--- src/rtl/proc_pkg.sv ---
// Shared definitions for the execution controller: instruction fields, opcodes, FSM states.
package proc_pkg;

    localparam int unsigned REG_ADDR_W = 5;
    localparam int unsigned DATA_W     = 16;
    localparam int unsigned INSTR_W    = 16;
    localparam int unsigned CODOP_W    = 5;
    localparam int unsigned FIELD_W    = 4;

    localparam int unsigned OPC_LSB = 12;
    localparam int unsigned RC_LSB  = 8;
    localparam int unsigned RA_LSB  = 4;
    localparam int unsigned RB_LSB  = 0;

    localparam logic [FIELD_W-1:0] OP_ADD         = 4'd0;
    localparam logic [FIELD_W-1:0] OP_SUB         = 4'd1;
    localparam logic [FIELD_W-1:0] OP_AND         = 4'd2;
    localparam logic [FIELD_W-1:0] OP_OR          = 4'd3;
    localparam logic [FIELD_W-1:0] OP_XOR         = 4'd4;
    localparam logic [FIELD_W-1:0] OP_MOV         = 4'd5;
    localparam logic [FIELD_W-1:0] OP_ADDI        = 4'd6;
    localparam logic [FIELD_W-1:0] OP_SUBI        = 4'd7;
    localparam logic [FIELD_W-1:0] OP_ANDI        = 4'd8;
    localparam logic [FIELD_W-1:0] OP_ORI         = 4'd9;
    localparam logic [FIELD_W-1:0] OP_IMM_LAST    = 4'd10;
    localparam logic [FIELD_W-1:0] OP_ILLEGAL_MIN = 4'd11;

    typedef enum logic [2:0] {
        ST_IDLE,
        ST_DECODE,
        ST_READ,
        ST_EXEC,
        ST_WRITE
    } state_e;

    function automatic logic [FIELD_W-1:0] field(input logic [INSTR_W-1:0] ins,
                                                 input int unsigned lsb);
        return ins[lsb +: FIELD_W];
    endfunction

endpackage

--- src/rtl/exec_decode.sv ---
// Combinational instruction decoder: register addresses, ALU opcode/immediate, class flags.
module exec_decode
    import proc_pkg::*;
(
    input  logic [INSTR_W-1:0]    instr_i,
    output logic [REG_ADDR_W-1:0] addr_a_o,
    output logic [REG_ADDR_W-1:0] addr_b_o,
    output logic [REG_ADDR_W-1:0] addr_c_o,
    output logic [CODOP_W-1:0]    codop_o,
    output logic [DATA_W-1:0]     imm_o,
    output logic                  is_imm_o,
    output logic                  is_illegal_o
);

    logic [FIELD_W-1:0] opc;

    always_comb begin
        opc          = field(instr_i, OPC_LSB);
        is_illegal_o = (opc >= OP_ILLEGAL_MIN);
        is_imm_o     = (opc >= OP_ADDI) && (opc <= OP_IMM_LAST);
        addr_a_o     = {1'b0, field(instr_i, RA_LSB)};
        addr_b_o     = {1'b0, field(instr_i, RB_LSB)};
        addr_c_o     = {1'b0, field(instr_i, RC_LSB)};
        codop_o      = {1'b0, opc};
        imm_o        = '0;
        if (is_imm_o) begin
            imm_o = {{(DATA_W-FIELD_W){1'b0}}, field(instr_i, RA_LSB)};
        end
    end

endmodule

--- src/rtl/exec_controller.sv ---
// Sequencer for register bank + ALU: accept, decode, wait read/ALU latency, write back once.
// Optional perf counters (retired_cnt, illegal_cnt) when EXEC_CTRL_PERF_CNT_EN is defined.
module exec_controller
    import proc_pkg::*;
#(
    parameter int unsigned RD_LAT  = 1,
    parameter int unsigned ALU_LAT = 1
) (
    input  logic                  CLOCK_50,
    input  logic                  reset_n,
    input  logic                  instr_valid,
    input  logic [INSTR_W-1:0]    instr,
    output logic                  instr_ready,
    output logic [REG_ADDR_W-1:0] reg_a_addr,
    output logic [REG_ADDR_W-1:0] reg_b_addr,
    output logic [REG_ADDR_W-1:0] reg_c_addr,
    output logic                  bank_rw,
    output logic [DATA_W-1:0]     bank_wdata,
    output logic [CODOP_W-1:0]    alu_codop,
    output logic [DATA_W-1:0]     alu_imm,
    input  logic [DATA_W-1:0]     alu_result,
    output logic                  busy,
    output logic                  done,
    output logic                  illegal_op
`ifdef EXEC_CTRL_PERF_CNT_EN
    ,
    output logic [15:0]           retired_cnt,
    output logic [15:0]           illegal_cnt
`endif
);

    localparam int unsigned CNT_W = 2;

    state_e                state_q;
    logic [CNT_W-1:0]      cnt_q;
    logic [INSTR_W-1:0]    instr_q;
    logic                  ready_q;
    logic [REG_ADDR_W-1:0] addr_a_q, addr_b_q, addr_c_q;
    logic [CODOP_W-1:0]    codop_q;
    logic [DATA_W-1:0]     imm_q, wdata_q;
    logic                  bank_rw_q, done_q, illegal_q;

    logic [REG_ADDR_W-1:0] dec_addr_a, dec_addr_b, dec_addr_c;
    logic [CODOP_W-1:0]    dec_codop;
    logic [DATA_W-1:0]     dec_imm;
    logic                  dec_is_imm, dec_is_illegal;

    exec_decode u_decode (
        .instr_i      (instr_q),
        .addr_a_o     (dec_addr_a),
        .addr_b_o     (dec_addr_b),
        .addr_c_o     (dec_addr_c),
        .codop_o      (dec_codop),
        .imm_o        (dec_imm),
        .is_imm_o     (dec_is_imm),
        .is_illegal_o (dec_is_illegal)
    );

    always_ff @(posedge CLOCK_50) begin
        if (!reset_n) begin
            state_q   <= ST_IDLE;
            cnt_q     <= '0;
            instr_q   <= '0;
            ready_q   <= 1'b1;
            addr_a_q  <= '0;
            addr_b_q  <= '0;
            addr_c_q  <= '0;
            codop_q   <= '0;
            imm_q     <= '0;
            wdata_q   <= '0;
            bank_rw_q <= 1'b0;
            done_q    <= 1'b0;
            illegal_q <= 1'b0;
        end else begin
            bank_rw_q <= 1'b0;
            done_q    <= 1'b0;
            illegal_q <= 1'b0;
            case (state_q)
                ST_IDLE: begin
                    if (instr_valid) begin
                        instr_q <= instr;
                        ready_q <= 1'b0;
                        state_q <= ST_DECODE;
                    end
                end
                ST_DECODE: begin
                    // Illegal opcodes leave the datapath outputs untouched.
                    if (dec_is_illegal) begin
                        done_q    <= 1'b1;
                        illegal_q <= 1'b1;
                        ready_q   <= 1'b1;
                        state_q   <= ST_IDLE;
                    end else begin
                        addr_a_q <= dec_is_imm ? '0 : dec_addr_a;
                        addr_b_q <= dec_addr_b;
                        addr_c_q <= dec_addr_c;
                        codop_q  <= dec_codop;
                        imm_q    <= dec_imm;
                        cnt_q    <= CNT_W'(RD_LAT - 1);
                        state_q  <= ST_READ;
                    end
                end
                ST_READ: begin
                    if (cnt_q == '0) begin
                        cnt_q   <= CNT_W'(ALU_LAT - 1);
                        state_q <= ST_EXEC;
                    end else begin
                        cnt_q <= cnt_q - 1'b1;
                    end
                end
                ST_EXEC: begin
                    if (cnt_q == '0) begin
                        wdata_q   <= alu_result;
                        bank_rw_q <= 1'b1;
                        done_q    <= 1'b1;
                        state_q   <= ST_WRITE;
                    end else begin
                        cnt_q <= cnt_q - 1'b1;
                    end
                end
                ST_WRITE: begin
                    ready_q <= 1'b1;
                    state_q <= ST_IDLE;
                end
                default: begin
                    ready_q <= 1'b1;
                    state_q <= ST_IDLE;
                end
            endcase
        end
    end

    assign instr_ready = ready_q;
    assign reg_a_addr  = addr_a_q;
    assign reg_b_addr  = addr_b_q;
    assign reg_c_addr  = addr_c_q;
    assign alu_codop   = codop_q;
    assign alu_imm     = imm_q;
    assign bank_wdata  = wdata_q;
    assign bank_rw     = bank_rw_q;
    assign done        = done_q;
    assign illegal_op  = illegal_q;
    assign busy        = (state_q != ST_IDLE);

`ifdef EXEC_CTRL_PERF_CNT_EN
    logic [15:0] retired_q, illegal_cnt_q;

    always_ff @(posedge CLOCK_50) begin
        if (!reset_n) begin
            retired_q     <= '0;
            illegal_cnt_q <= '0;
        end else begin
            if (state_q == ST_WRITE) retired_q <= retired_q + 16'd1;
            if (illegal_q) illegal_cnt_q <= illegal_cnt_q + 16'd1;
        end
    end

    assign retired_cnt = retired_q;
    assign illegal_cnt = illegal_cnt_q;
`endif

endmodule

--- config.mk ---
export PLATFORM = ihp-sg13g2
export DESIGN_NAME = exec_controller
export DESIGN_NICKNAME = d
export VERILOG_FILES = /design/src/rtl/proc_pkg.sv /design/src/rtl/exec_decode.sv /design/src/rtl/exec_controller.sv
export SDC_FILE = /design/constraint.sdc
export NUM_CORES = 1
export LEC_CHECK = 0
export BUFFER_PORTS_ARGS = -buffer_cell sg13g2_buf_4
export CAP_MARGIN = 20
export CELL_PAD_IN_SITES_DETAIL_PLACEMENT = 0
export CELL_PAD_IN_SITES_GLOBAL_PLACEMENT = 2
export CORE_ASPECT_RATIO = 1.4
export CORE_MARGIN = 17
export CORE_UTILIZATION = 37
export CTS_CLUSTER_SIZE = 7
export DETAILED_ROUTE_END_ITERATION = 8
export GPL_TIMING_DRIVEN = 0
export PLACE_DENSITY = 0.95
export SKIP_CTS_REPAIR_TIMING = 1
export SKIP_LAST_GASP = 1
export SYNTH_ARGS = -nofsm -noshare
export SYNTH_HDL_FRONTEND = slang
export SYNTH_SLANG_ARGS = --single-unit
--- constraint.sdc ---
create_clock -name CLOCK_50 -period 2.7 [get_ports CLOCK_50]
set_input_delay 0.135 -clock CLOCK_50 [delete_from_list [all_inputs] [get_ports CLOCK_50]]
set_output_delay 0.135 -clock CLOCK_50 [all_outputs]
set_load 0.005 [all_outputs]
**After elaboration in Yosys (flattened, before gate mapping)**

Cells that the tools add are included.

- Reductions and logical operators: 14
- Bitwise gates (word level): 2
- Mux-type cells: 17
- Eq/ne operators: 9
- Add/sub/neg operators: 1
- Order comparisons: 3

Operator list:

| kind | number |
|---|---|
| != test 2 bit, second input constant | 6 |
| one-hot mux 3 bit (4 select lines) | 1 |
| AND reduction 2 bit | 5 |
| two-way mux 3 bit | 3 |
| AND reduction 3 bit | 3 |
| two-way mux 2 bit | 4 |
| two-way mux 4 bit | 2 |
| == test 3 x 2 -> 1 bit, second input constant | 2 |
| one-hot mux 2 bit (3 select lines) | 1 |
| nonzero test 3 bit | 2 |
| greater-or-equal comparator 4 x 3 -> 1 bit, second input constant | 1 |
| greater-or-equal comparator 4 bit, second input constant | 1 |
| less-or-equal comparator 4 bit, second input constant | 1 |
| two-way mux 1 bit | 4 |
| == test 3 x 1 -> 1 bit, second input constant | 1 |
| logical NOT 3 bit | 1 |
| one-hot mux 1 bit (3 select lines) | 1 |
| logical NOT 2 bit | 1 |
| inverter 1 bit | 2 |
| one-hot mux 1 bit (2 select lines) | 1 |
| OR reduction 2 bit | 1 |
| subtractor 2 x 1 -> 2 bit, second input constant | 1 |
| logical AND 1 bit | 1 |

- Register bits: 74
- Logic and storage cells: 59
- Output and inout bits: 57
- Input port bits: 35

**Depth between registers and ports, before layout**

Gate-level depths: netlist of run 1.

- Word-level depth: 4
- Mapped depth: 8
- Gate-level depth less buffers: 4

**Cells and area by module**

From an unflattened synthesis of run 1, not the netlist that was laid out.

- Cell total of the unflattened synthesis: 390
- Area, all modules: 6448.3 sq um

By module, submodules not included:

| module | instances | area each (sq um) | sequential area each (sq um) | cells each |
|---|---|---|---|---|
| exec_controller | 1 | 6109.0 | 3772.1 | 346 |
| exec_decode | 1 | 339.3 | 0.0 | 44 |

**Worst setup path after synthesis of run 1**

Ideal clock, no wire load.

- Kind: register -> register
- From: register state_q[0]
- To: register wdata_q[0], in the netlist bank_wdata[0]
- Clock period less this slack: 1.021 ns
- Required time: 2.574 ns
- Arrival time: 0.895 ns
- Setup time: 0.126 ns
- Stages on the path, launching flop included: 6
- Buffers on the path: 1
- Path slack: 1.679 ns
- Path through: dfrbpq_1 -> inv_1 -> nor4_2 -> buf_8 -> nand2b_1 -> a21oi_1

- Longest elaborated chain between the ends: 2

Ends and longest elaborated chain:

| item | line | source |
|---|---|---|
| start, declared | exec_controller.sv:34 | `state_e state_q;` |
| start signal, assigned | exec_controller.sv:61 | `state_q <= ST_IDLE;` |
| start signal, assigned | exec_controller.sv:83 | `state_q <= ST_DECODE;` |
| start signal, assigned | exec_controller.sv:92 | `state_q <= ST_IDLE;` |
| == test 3 x 2 -> 1 bit | exec_controller.sv:78 | `case (state_q)` |
| AND reduction 2 bit (no source line) | -- |  |
| end signal, assigned | exec_controller.sv:113 | `wdata_q <= alu_result;` |
| end, declared | exec_controller.sv:40 | `logic [DATA_W-1:0] imm_q, wdata_q;` |

No other way between the ends.
A chain may end at the register's enable or synchronous reset.

**Worst setup path in the final report of run 1**

- From: register state_q[1]
- To: register addr_c_q[0], in the netlist reg_c_addr[0]

- Longest elaborated chain between the ends: 2

Ends and longest elaborated chain:

| item | line | source |
|---|---|---|
| == test 3 x 1 -> 1 bit | exec_controller.sv:78 |  |
| AND reduction 2 bit (no source line) | -- |  |
| end signal, assigned | exec_controller.sv:96 | `addr_c_q <= dec_addr_c;` |
| end, declared | exec_controller.sv:38 | `logic [REG_ADDR_W-1:0] addr_a_q, addr_b_q, addr_c_q;` |

No other way between the ends.

==> key figures, run 1 <==
Run status
  • Status: finished, violations left
  • Failing checks: max-fanout violations

STA
  • Slew at the pin with the worst max-slew slack: between 0.4 and 0.5 ns
  • Max-fanout violation count: 1
  • Clock skew: between 0.004 and 0.005 ns
  • Slew margin rel.: between 80% and 90%
  • Tcrit/Tclk final: 60.60%
  • Slew Viols, Final: 0
  • Max Clk Rate: just over 0.6 GHz
  • Final Hold Viols: 0
  • Hold slack: between 0.06 and 0.07 ns
  • RSZ-0062 raised after global routing: false
  • Post-Route Setup TNS: 0 ns
  • Final setup violation count: 0
  • Tmin final: between 1.5 and 2 ns

GRT
  • Most used routing layer: Metal2
  • Total grt overflow: 0
  • Vias in the first global route: around 2500
  • GR Util Metal2: between 10% and 20%
  • GRT Metal4 Usage: less than 1%
  • First-pass GRT wire length: around 17000 µm
  • Metal3 usage: between 10 and 15%
  • Initial antenna violation count: 0
  • Total track usage: roughly 7%
  • Largest net degree at the start of global routing: 17

Drt
  • Metal2 WL: 6624 µm
  • Vias: approximately 2400
  • Initial DRC count: 86
  • Avg WL per Cell: roughly 23 µm
  • DR pass1 iterations: 4
  • Routed wl Metal3: 4490 µm
  • ANT nets after route: 0
  • Via density per instance: around 4.8
  • Metal4 WL: between 100 and 150 µm
  • Total Wirelength: roughly 11000 µm
  • Residual DRC count: 0

Logic synthesis
  • Synth warnings: 1
  • Post-synthesis cell type count: 29
  • Share of the synthesized area in the top cell type: between 50 and 60%
  • Sequential area share after synthesis: roughly 57%
  • Mapped Cells: between 200 and 300
  • Synth top area cells: dfrbpq_1 57%, nand2_1 5.7%, mux2_1 5.6%
  • Most frequent cell after synthesis: dfrbpq_1
  • Post-synthesis cell area: 5202 µm²
  • Post-synth top cells: 61 x dfrbpq_1, 41 x nand2_1, 25 x buf_1
  • Mapped Avg Cell Area: about 18 µm²
  • Post-synth top flop: dfrbpq_1
  • Cell accounting for the most synthesized area: dfrbpq_1
  • Register bit total from synthesis: between 60 and 70

Power
  • P_sw: ~0.38 mW
  • Combinational share of power: 11.3%
  • P_int: roughly 1.9 mW
  • Total Power: 2.253 mW
  • Peak VDD IR: 2096 µV
  • Switch share: 16.89%
  • Flop pwr share: ~58%
  • PwrDens: ~290 nW/µm²
  • Leak: between 400 and 500 nW
  • Clk pwr share: between 30% and 40%

Layout
  • Layout area overhead: 46.95%
  • Non-filler cells, final: approximately 500
  • Ant. Diodes: 0
  • Fill cell count: ~770
  • Final Cell Area: between 7000 and 8000 µm²
  • # nets final: 525
  • Layout cell share with drive strength beyond 1: between 20% and 30%

Placement
  • DP Cell Count: roughly 450
  • Area after DPL: between 6000 and 7000 µm²
  • IO buf count: 74
  • Placer Congestion: between 0.5 and 0.6
  • DP HPWL: approximately 9000 µm

Die
  • Die Y: about 170 µm
  • Row count: 36
  • Core box area: ~14000 µm²
  • DIE AREA: roughly 23000 µm²
  • I/O pin total: between 90 and 100
  • Well Taps: 0
  • Initial core utilization: between 30% and 40%
  • Chip Width: around 130 µm

CTS
  • Clock Latency Late Sink: between 0.3 and 0.4 ns
  • CTS max path bufs: 2
  • CTS tree: built
  • Num Clock Sinks: 61
  • CTS buffer count: 17
  • CTS clk-pin slew, worst paths: around 0.030 ns
  • Clock root buffer: buf_4
  • H-tree levels: 4

Setup path
  • CP Max Fanout: 8
  • Crit Path Category: flip-flop to flip-flop
  • R2R Setup Slk: between 1 and 1.5 ns
  • Critical Path AT: roughly 1.8 ns
  • Worst R2R End: reg_c_addr[0]$_SDFFE_PN0P_
  • Startpoint types: flip-flop
  • Worst R2R Path Depth: 11
  • FF-to-FF Start: state_q[1]$_SDFFE_PN0P_
  • Required @ worst endpoint: around 2.9 ns
  • CP endpoint kind: flip-flop

Min path
  • Hold Path Sink: instr_q[15]$_SDFFE_PN0P_
  • Min-delay src: instr[15]
  • Hold Crit Class: input pin to flip-flop
  • Hold Path Cell Cnt: 3

Job
  • Max-Cap Viols: 0
-- placed cells by master (no fill, tap or decap) --
cell type       n
a21o_1          3
a21oi_1        20
a221oi_1        1
a22oi_1         1
and2_1         21
and3_1          2
buf_1          44
buf_2           3
buf_4          78
buf_8          21
dfrbpq_1       61
dlygate4sd3_1  17
inv_1           9
mux2_1         16
nand2_1        41
nand2b_1       17
nand2b_2        1
nand3_1         2
nand4_1        19
nor2_1          5
nor2_2          1
nor2b_1         2
nor3_1          1
nor4_1          1
nor4_2          1
o21ai_1        24
or3_2           1
tiehi          61
tielo          16
xnor2_1         1
-- registers in the layout, summed over array words and instances, names as in the netlist --
register	count
bank_wdata	16
instr_q	16
alu_codop	4
alu_imm	4
reg_a_addr	4
reg_b_addr	4
reg_c_addr	4
state_q	3
cnt_q	2
bank_rw	1
done	1
illegal_op	1
instr_ready	1
-- logic make-up after synthesis --
kind of cell | count (synthesis) | share of synthesized area, %
AND/OR/NAND/NOR | 115 | 19.78
other | 2 | 0.2790
multiplexers | 16 | 5.581
flip-flops | 61 | 57.45
buffers and inverters | 42 | 7.743
XOR/XNOR | 1 | 0.2790
AO/OA/AOI/OAI | 49 | 8.894
-- worst max-delay path by stage --
stage / start / to / slack [ns] / cells after the start
6_report: state_q[1]$_SDFFE_PN0P_ / reg_c_addr[0]$_SDFFE_PN0P_ / 1.06 / 11
5_1_grt: state_q[1]$_SDFFE_PN0P_ / reg_c_addr[2]$_SDFFE_PN0P_ / 0.91 / 11
4_1_cts: state_q[1]$_SDFFE_PN0P_ / reg_c_addr[0]$_SDFFE_PN0P_ / 1.03 / 11
3_5_place_dp: state_q[1]$_SDFFE_PN0P_ / reg_c_addr[2]$_SDFFE_PN0P_ / 1.07 / 11
3_3_place_gp: state_q[0]$_SDFFE_PN0P_ / bank_wdata[10]$_SDFFE_PN0P_ / 1.50 / 5
2_1_floorplan: state_q[0]$_SDFFE_PN0P_ / bank_wdata[0]$_SDFFE_PN0P_ / 1.68 / 5
-- stage by stage --
step                      utilization [%]  setup slack, ns
after floorplan                         -            1.679
after global placement              50.20            1.497
after detailed placement            51.22            1.065
after CTS                           54.22            1.033
after global routing                56.26           0.9111
final                               56.26            1.064
-- power groups by stage --
stage | clock (mW) | combinational [mW] | sequential, mW
6_report | 0.700 | 0.255 | 1.30
5_1_grt | 0.762 | 0.280 | 1.30
4_1_cts | 0.722 | 0.239 | 1.30
3_5_place_dp | 0 | 0.238 | 1.31
3_3_place_gp | 0 | 0.223 | 1.31
2_1_floorplan | 0 | 0.145 | 1.31
-- worst max-delay path, stage by stage, from the launching register on --
cell      delay, ns
dfrbpq_1       0.18
buf_8          0.08
buf_1          0.14
nor2b_1        0.11
and2_1         0.11
buf_2          0.10
and2_1         0.10
buf_4          0.09
buf_1          0.18
buf_8          0.13
buf_1          0.18
o21ai_1        0.10
-- layout make-up --
cell class | instances | area (µm²) | share of cell area, %
flip-flops and latches | 61 | 2988 | 39.09
multi-input cells | 181 | 1796 | 23.50
repair buffers | 110 | 1490 | 19.49
tie cells | 77 | 558.8 | 7.311
clock buffers | 17 | 391.9 | 5.127
plain buffers | 36 | 370.1 | 4.842
inverters | 6 | 32.66 | 0.4272
clock inverters | 3 | 16.33 | 0.2136
-- routing by layer --
| metal | up-vias | part of all wire, % |
|---|---|---|
| Metal4 | 0 | 1.3 |
| Metal3 | 18 | 40 |
| Metal5 | - | 0 |
| Metal1 | 1332 | - |
| Metal2 | 1004 | 59 |
No activity file was read; power rests on OpenSTA's default activity.
==> run 2: changes to the inputs <==
ABC_AREA = 1   (was not set)
CORE_UTILIZATION = 30   (was 37)
PLACE_DENSITY = 0.88   (was 0.95)
clock period = 1.5 ns   (was 2.7 ns; I/O delays follow)
==> run 2 against run 1 <==
Against the previous run: final area is 1.9% higher; die area is 12% higher; core utilization is 7.1 points lower; power is 130% higher; largest power group unchanged; combinational power is 140% higher; count of clock-buffer cells in the layout stayed put; sequential power is 92% higher; worst setup slack worse by 0.95 ns; the flow finishes with violations (negative hold slack, max-fanout violations).
==> key figures, run 2 <==
GRT
  • Total grt overflow: 0
  • Total track usage: under 10%
  • Largest net degree at the start of global routing: 17
  • Initial antenna violation count: 0
  • First-pass GRT wire length: roughly 17000 µm
  • Vias in the first global route: between 2000 and 2500

Setup path
  • CP Max Fanout: 8
  • Required @ worst endpoint: approximately 1.7 ns
  • Slowest stage cell, crit path: dfrbpq_1
  • Startpoint types: flip-flop
  • Max incr delay on CP: around 0.21 ns
  • CP Cell Sequence: inv_2 > nor3_2 > nand2_2 > inv_4 > buf_8 > buf_1 > buf_8 > buf_1 > a21oi_1
  • CP endpoint kind: flip-flop
  • Crit Path Category: flip-flop to flip-flop
  • Critical Path AT: 1.54 ns

Run status
  • Status: finished, violations left
  • Failing checks: negative hold slack, max-fanout violations

STA
  • Tcrit/Tclk final: between 90 and 100%
  • Max Clk Rate: about 0.72 GHz
  • Hold slack: -0.004538 ns
  • Slew margin rel.: 91.21%
  • Final Hold Viols: 3
  • Tmin final: between 1 and 1.5 ns
  • Post-Route Setup TNS: 0 ns
  • Max-fanout violation count: 1
  • Slew Viols, Final: 0
  • Clock skew: about 0.0031 ns
  • Final setup violation count: 0
  • RSZ-0062 raised after global routing: false
  • Slew at the pin with the worst max-slew slack: around 0.22 ns

Layout
  • Seq. cell area: around 3000 µm²
  • Fill cell count: ~930
  • Layout cell share with drive strength beyond 1: ~23%
  • Ant. Diodes: 0
  • Non-filler cells, final: 496
  • Commonest non-fill, non-tap cell in the layout: buf_4
  • # nets final: 530
  • Layout area overhead: 59.21%
  • Most frequent cells in the layout: 80 x buf_4, 61 x dfrbpq_1, 61 x tiehi
  • Final Cell Area: between 7000 and 8000 µm²
  • Area of the multi-input gates: 1317 µm²
  • Layout Utilization: between 40 and 50%

Logic synthesis
  • Post-synthesis cell area: 4893 µm²
  • Post-synthesis cell type count: 23
  • Cell accounting for the most synthesized area: dfrbpq_1
  • Mapped Avg Cell Area: approximately 17 µm²
  • Most frequent cell after synthesis: dfrbpq_1
  • Mapped Cells: roughly 290
  • Sequential area share after synthesis: 61.07%
  • Post-synth top cells: 61 x dfrbpq_1, 56 x a21oi_1, 47 x o21ai_1
  • Synth top area cells: dfrbpq_1 61%, a21oi_1 10%, o21ai_1 8.7%
  • Post-synth top flop: dfrbpq_1
  • Share of the synthesized area in the top cell type: 61.07%
  • Register bit total from synthesis: slightly above 60
  • Synth warnings: 1

Drt
  • Initial DRC count: 120
  • Avg WL per Cell: between 20 and 25 µm
  • Total Wirelength: roughly 11000 µm
  • ANT nets after route: 0
  • DR pass1 iterations: 4
  • Vias: 2361
  • Residual DRC count: 0
  • Via density per instance: ~4.8

CTS
  • Clock Latency Late Sink: around 0.29 ns
  • CTS tree: built
  • CTS buffer count: 17
  • Clock root buffer: buf_8
  • CTS max path bufs: 2
  • H-tree levels: 4
  • CTS clk-pin slew, worst paths: 0.03 ns
  • Num Clock Sinks: between 60 and 70

Placement
  • DP HPWL: a little under 9000 µm
  • Area after DPL: 6650 µm²
  • Placer Congestion: just over 0.5
  • DP Cell Count: 453
  • IO buf count: 75

Die
  • Chip Width: between 100 and 150 µm
  • Row count: 39
  • DIE AREA: between 20000 and 30000 µm²
  • Initial core utilization: a little under a third
  • Core box area: between 15000 and 20000 µm²
  • I/O pin total: between 90 and 100
  • Die Y: 185.1 µm
  • Well Taps: 0

Min path
  • Hold Crit Class: input pin to flip-flop

Power
  • Clk pwr share: 41.4%
  • Peak VDD IR: 10680 µV
  • Leak: 563.3 nW
  • Switch share: 17.93%
  • PwrDens: 679.5 nW/µm²
  • P_int: between 4 and 5 mW
  • Combinational share of power: between 10% and 20%
  • P_sw: 0.9489 mW
  • Flop pwr share: 47.0%
  • Total Power: ~5.3 mW

Job
  • Max-Cap Viols: 0
## run 2: cell count changes in the layout (fill, tap and decap cells not counted), sizes merged, moves of 17 or more
| cell | before | now |
|---|---|---|
| nand2b | 18 | 1 |
| o21ai | 24 | 47 |
| nand4 | 19 | 1 |
| and2 | 21 | 1 |
| nand2 | 41 | 15 |
| a21oi | 20 | 56 |
| inv | 9 | 44 |
## run 2: logic make-up after synthesis
group	Yosys count	synth area share, %
compound gates	103	19.10
buf+inv	75	11.72
flops	61	61.07
other cells	2	0.2966
simple gates	45	7.824
## run 2: power by group through the flow
stage          sequential [mW]  clock (mW)  combinational, mW
6_report                  2.49        2.19              0.616
5_1_grt                   2.50        2.30              0.690
4_1_cts                   2.49        2.23              0.584
3_5_place_dp              2.51           0              0.580
3_3_place_gp              2.51           0              0.545
2_1_floorplan             2.50           0              0.288
## run 2: final cells by class
class | instances | share of cell area (%)
plain buffers | 34 | 4.355
clock buffers | 17 | 9.618
clock inverters | 3 | 0.2096
inverters | 41 | 3.004
multi-input cells | 148 | 16.91
flip-flops and latches | 61 | 38.36
tie cells | 77 | 7.173
repair buffers | 115 | 20.38
## run 2: worst paths after layout
path,startpoint,end,slack (ns),cells past startpoint
worst min register to register,cnt_q[1]$_SDFFE_PN0P_,cnt_q[1]$_SDFFE_PN0P_,0.28,2
worst min-delay path,alu_result[0],bank_wdata[0]$_SDFFE_PN0P_,-0.005,3
worst max-delay path,state_q[0]$_SDFFE_PN0P_,reg_b_addr[1]$_SDFFE_PN0P_,0.12,9
worst max register to register,state_q[0]$_SDFFE_PN0P_,reg_b_addr[1]$_SDFFE_PN0P_,0.12,9
## run 2: routing by layer
metal | routed length, µm | part of all wire [%] | vias up | GRT usage (%)
Metal1 | - | - | 1318 | -
Metal2 | 6742 | 61 | 1018 | 16.62
Metal3 | 4063 | 37 | 25 | 8.213
Metal4 | 178 | 1.6 | 0 | 0
Metal5 | 0 | 0 | - | 0
## run 2: worst max-delay path, delay by kind of cell, from the launching register on
family          cells  cell delay, ns
compound gates      1            0.11
buf+inv             6            0.69
flops               1            0.21
simple gates        2            0.24
## run 2: through the flow
stage,worst slack (ns),hold slack (ns)
5_1_grt,0.005326,0.0004761
4_1_cts,0.1179,-0.02932
6_report,0.1182,-0.004538
2_1_floorplan,0.7005,0.1990
3_5_place_dp,0.1321,0.2764
3_3_place_gp,0.5820,0.2646
==> run 3: changes to the inputs <==
ABC_AREA = not set   (was 1)
CORE_UTILIZATION = 31   (was 30)
==> run 3 against run 2 <==
Against the previous run: the flow finishes with violations (max-fanout violations); wire length grew 6.1%; power is 5.5% lower; global-route usage increased by 0.088 points; critical path depth is 2 higher; critical endpoint is now reg_c_addr[0]$_SDFFE_PN0P_; worst setup slack got worse by 0.026 ns; hold slack improved by 0.017 ns.
==> key figures, run 3 (synthesis results as in run 1) <==
Setup path
  • Crit path top cell by count: buf_2
  • Crit path to: reg_c_addr[0]$_SDFFE_PN0P_
  • R2R Setup Slk: approximately 0.092 ns
  • Bufs and invs on worst path: 7
  • Worst R2R End: reg_c_addr[0]$_SDFFE_PN0P_
  • Max incr delay on CP: 0.18 ns
  • Crit Path Category: flip-flop to flip-flop
  • Crit path max-delay family: buffers and inverters
  • FF-to-FF Start: state_q[1]$_SDFFE_PN0P_
  • Critical Path AT: roughly 1.6 ns
  • CP endpoint kind: flip-flop
  • CP Max Fanout: 8
  • CP Launch Point: state_q[1]$_SDFFE_PN0P_
  • CP Cell Sequence: buf_8 > buf_2 > nor2b_2 > and2_1 > buf_2 > and2_1 > buf_4 > buf_4 > buf_8 > buf_2 > o21ai_1
  • Required @ worst endpoint: approximately 1.7 ns
  • Slowest stage cell, crit path: dfrbpq_1
  • Startpoint types: flip-flop
  • Worst R2R Path Depth: 11
  • Levels on crit path: 11

STA
  • Max Clk Rate: between 0.7 and 0.8 GHz
  • Final Hold Viols: 0
  • Post-Route Setup TNS: 0 ns
  • Post-route setup slack: 0.09210 ns
  • Final setup violation count: 0
  • RSZ-0062 raised after global routing: false
  • Slew Viols, Final: 0
  • Hold slack: around 0.012 ns
  • Tcrit/Tclk final: between 90% and 100%
  • Tmin final: ~1.4 ns
  • Slew at the pin with the worst max-slew slack: around 0.21 ns
  • Clock skew: about 0.004 ns
  • Max-fanout violation count: 1
  • Slew margin rel.: approximately nine tenths

Die
  • Core box area: 16470 µm²
  • DIE AREA: approximately 27000 µm²
  • Row count: 40
  • Initial core utilization: between 30% and 40%
  • I/O pin total: between 90 and 100
  • Die Y: around 190 µm
  • Chip Width: approximately 140 µm
  • Well Taps: 0

Placement
  • DP HPWL: just over 9000 µm
  • DP Worst Slack: -0.1905 ns
  • Placer Congestion: between 0.5 and 0.6
  • IO buf count: 74
  • DP Cell Count: 454

GRT
  • First-pass GRT wire length: ~18000 µm
  • GR Util Metal2: between 10 and 15%
  • Metal3 usage: under 10%
  • Most used routing layer: Metal2
  • Largest net degree at the start of global routing: 17
  • Vias in the first global route: between 2000 and 3000
  • Total track usage: 6.068%
  • Total grt overflow: 0
  • Initial antenna violation count: 0
  • GRT Metal4 Usage: less than 1%

Layout
  • # nets final: ~530
  • Fill cell count: roughly 940
  • Layout area overhead: 54.41%
  • Layout cell share with drive strength beyond 1: roughly 23%
  • Commonest non-fill, non-tap cell in the layout: buf_4
  • Seq. cell area: about 3000 µm²
  • Ant. Diodes: 0
  • Non-filler cells, final: 492
  • Most frequent cells in the layout: 78 x buf_4, 61 x dfrbpq_1, 61 x tiehi
  • Area of the multi-input gates: about 1800 µm²

Drt
  • Via density per instance: between 4 and 5
  • ANT nets after route: 0
  • Vias: ~2400
  • DR pass1 iterations: 4
  • Avg WL per Cell: between 20 and 25 µm
  • Total Wirelength: about 12000 µm
  • Initial DRC count: a little under 80
  • Residual DRC count: 0

CTS
  • CTS buffer count: 17
  • Clock root buffer: buf_8
  • CTS tree: built
  • H-tree levels: 4
  • Num Clock Sinks: just over 60
  • CTS max path bufs: 2
  • CTS clk-pin slew, worst paths: 0.03 ns
  • Clock Latency Late Sink: about 0.29 ns

Job
  • Max-Cap Viols: 0

Power
  • PwrDens: 623.0 nW/µm²
  • Peak VDD IR: approximately 4300 µV
  • Leak: between 500 and 600 nW
  • Total Power: about 5 mW

Min path
  • Hold Crit Class: input pin to flip-flop

Run status
  • Status: finished, violations left
  • Failing checks: max-fanout violations
## run 3: cell count changes in the layout (fill, tap and decap cells not counted), moves of 12 or more
cell / change
nand2_1: +27
o21ai_1: -23
and2_1: +20
nand4_1: +18
nand2b_1: +16
a21oi_1: -36
mux2_1: +16
nand3_1: -12
inv_1: -31
## run 3: metrics by stage
step | util, % | instance area [µm²]
global route | 48.76 | 8032
global placement | 41.40 | 6820
finish | 48.76 | 8032
floorplan | - | 5746
detailed placement | 42.24 | 6958
CTS | 46.88 | 7724
## run 3: how the worst min path moves through the flow
stage,start,cells after the start,endpoint
after floorplan,alu_result[0],2,bank_wdata[0]$_SDFFE_PN0P_
after global placement,alu_result[13],3,bank_wdata[13]$_SDFFE_PN0P_
after detailed placement,alu_result[5],3,bank_wdata[5]$_SDFFE_PN0P_
after CTS,alu_result[5],3,bank_wdata[5]$_SDFFE_PN0P_
after global routing,instr_valid,3,state_q[1]$_SDFFE_PN0P_
final,instr_valid,3,state_q[1]$_SDFFE_PN0P_
## run 3: cell type report
cell class / instances / share of cell area [%]
clock inverters: 3 / 0.2033
tie cells: 77 / 6.957
multi-input cells: 181 / 22.41
flip-flops and latches: 61 / 37.20
repair buffers: 111 / 18.88
clock buffers: 17 / 9.329
inverters: 6 / 0.4066
plain buffers: 36 / 4.608
## run 3: routing by layer
metal,vias up,wire [µm]
Metal1,1338,-
Metal2,1073,6399
Metal3,24,5112
Metal4,0,142
Metal5,-,0
## run 3: power breakdown
| group | total (mW) | switching (mW) | internal (mW) |
|---|---|---|---|
| sequential | 2.34 | 0.0346 | 2.31 |
| combinational | 0.473 | 0.207 | 0.266 |
| clock | 2.19 | 0.592 | 1.60 |
## run 3: tightest hold or removal path, stage by stage
cell,delay (ns)
buf_4,0.07
o21ai_1,0.09
a21oi_1,0.03
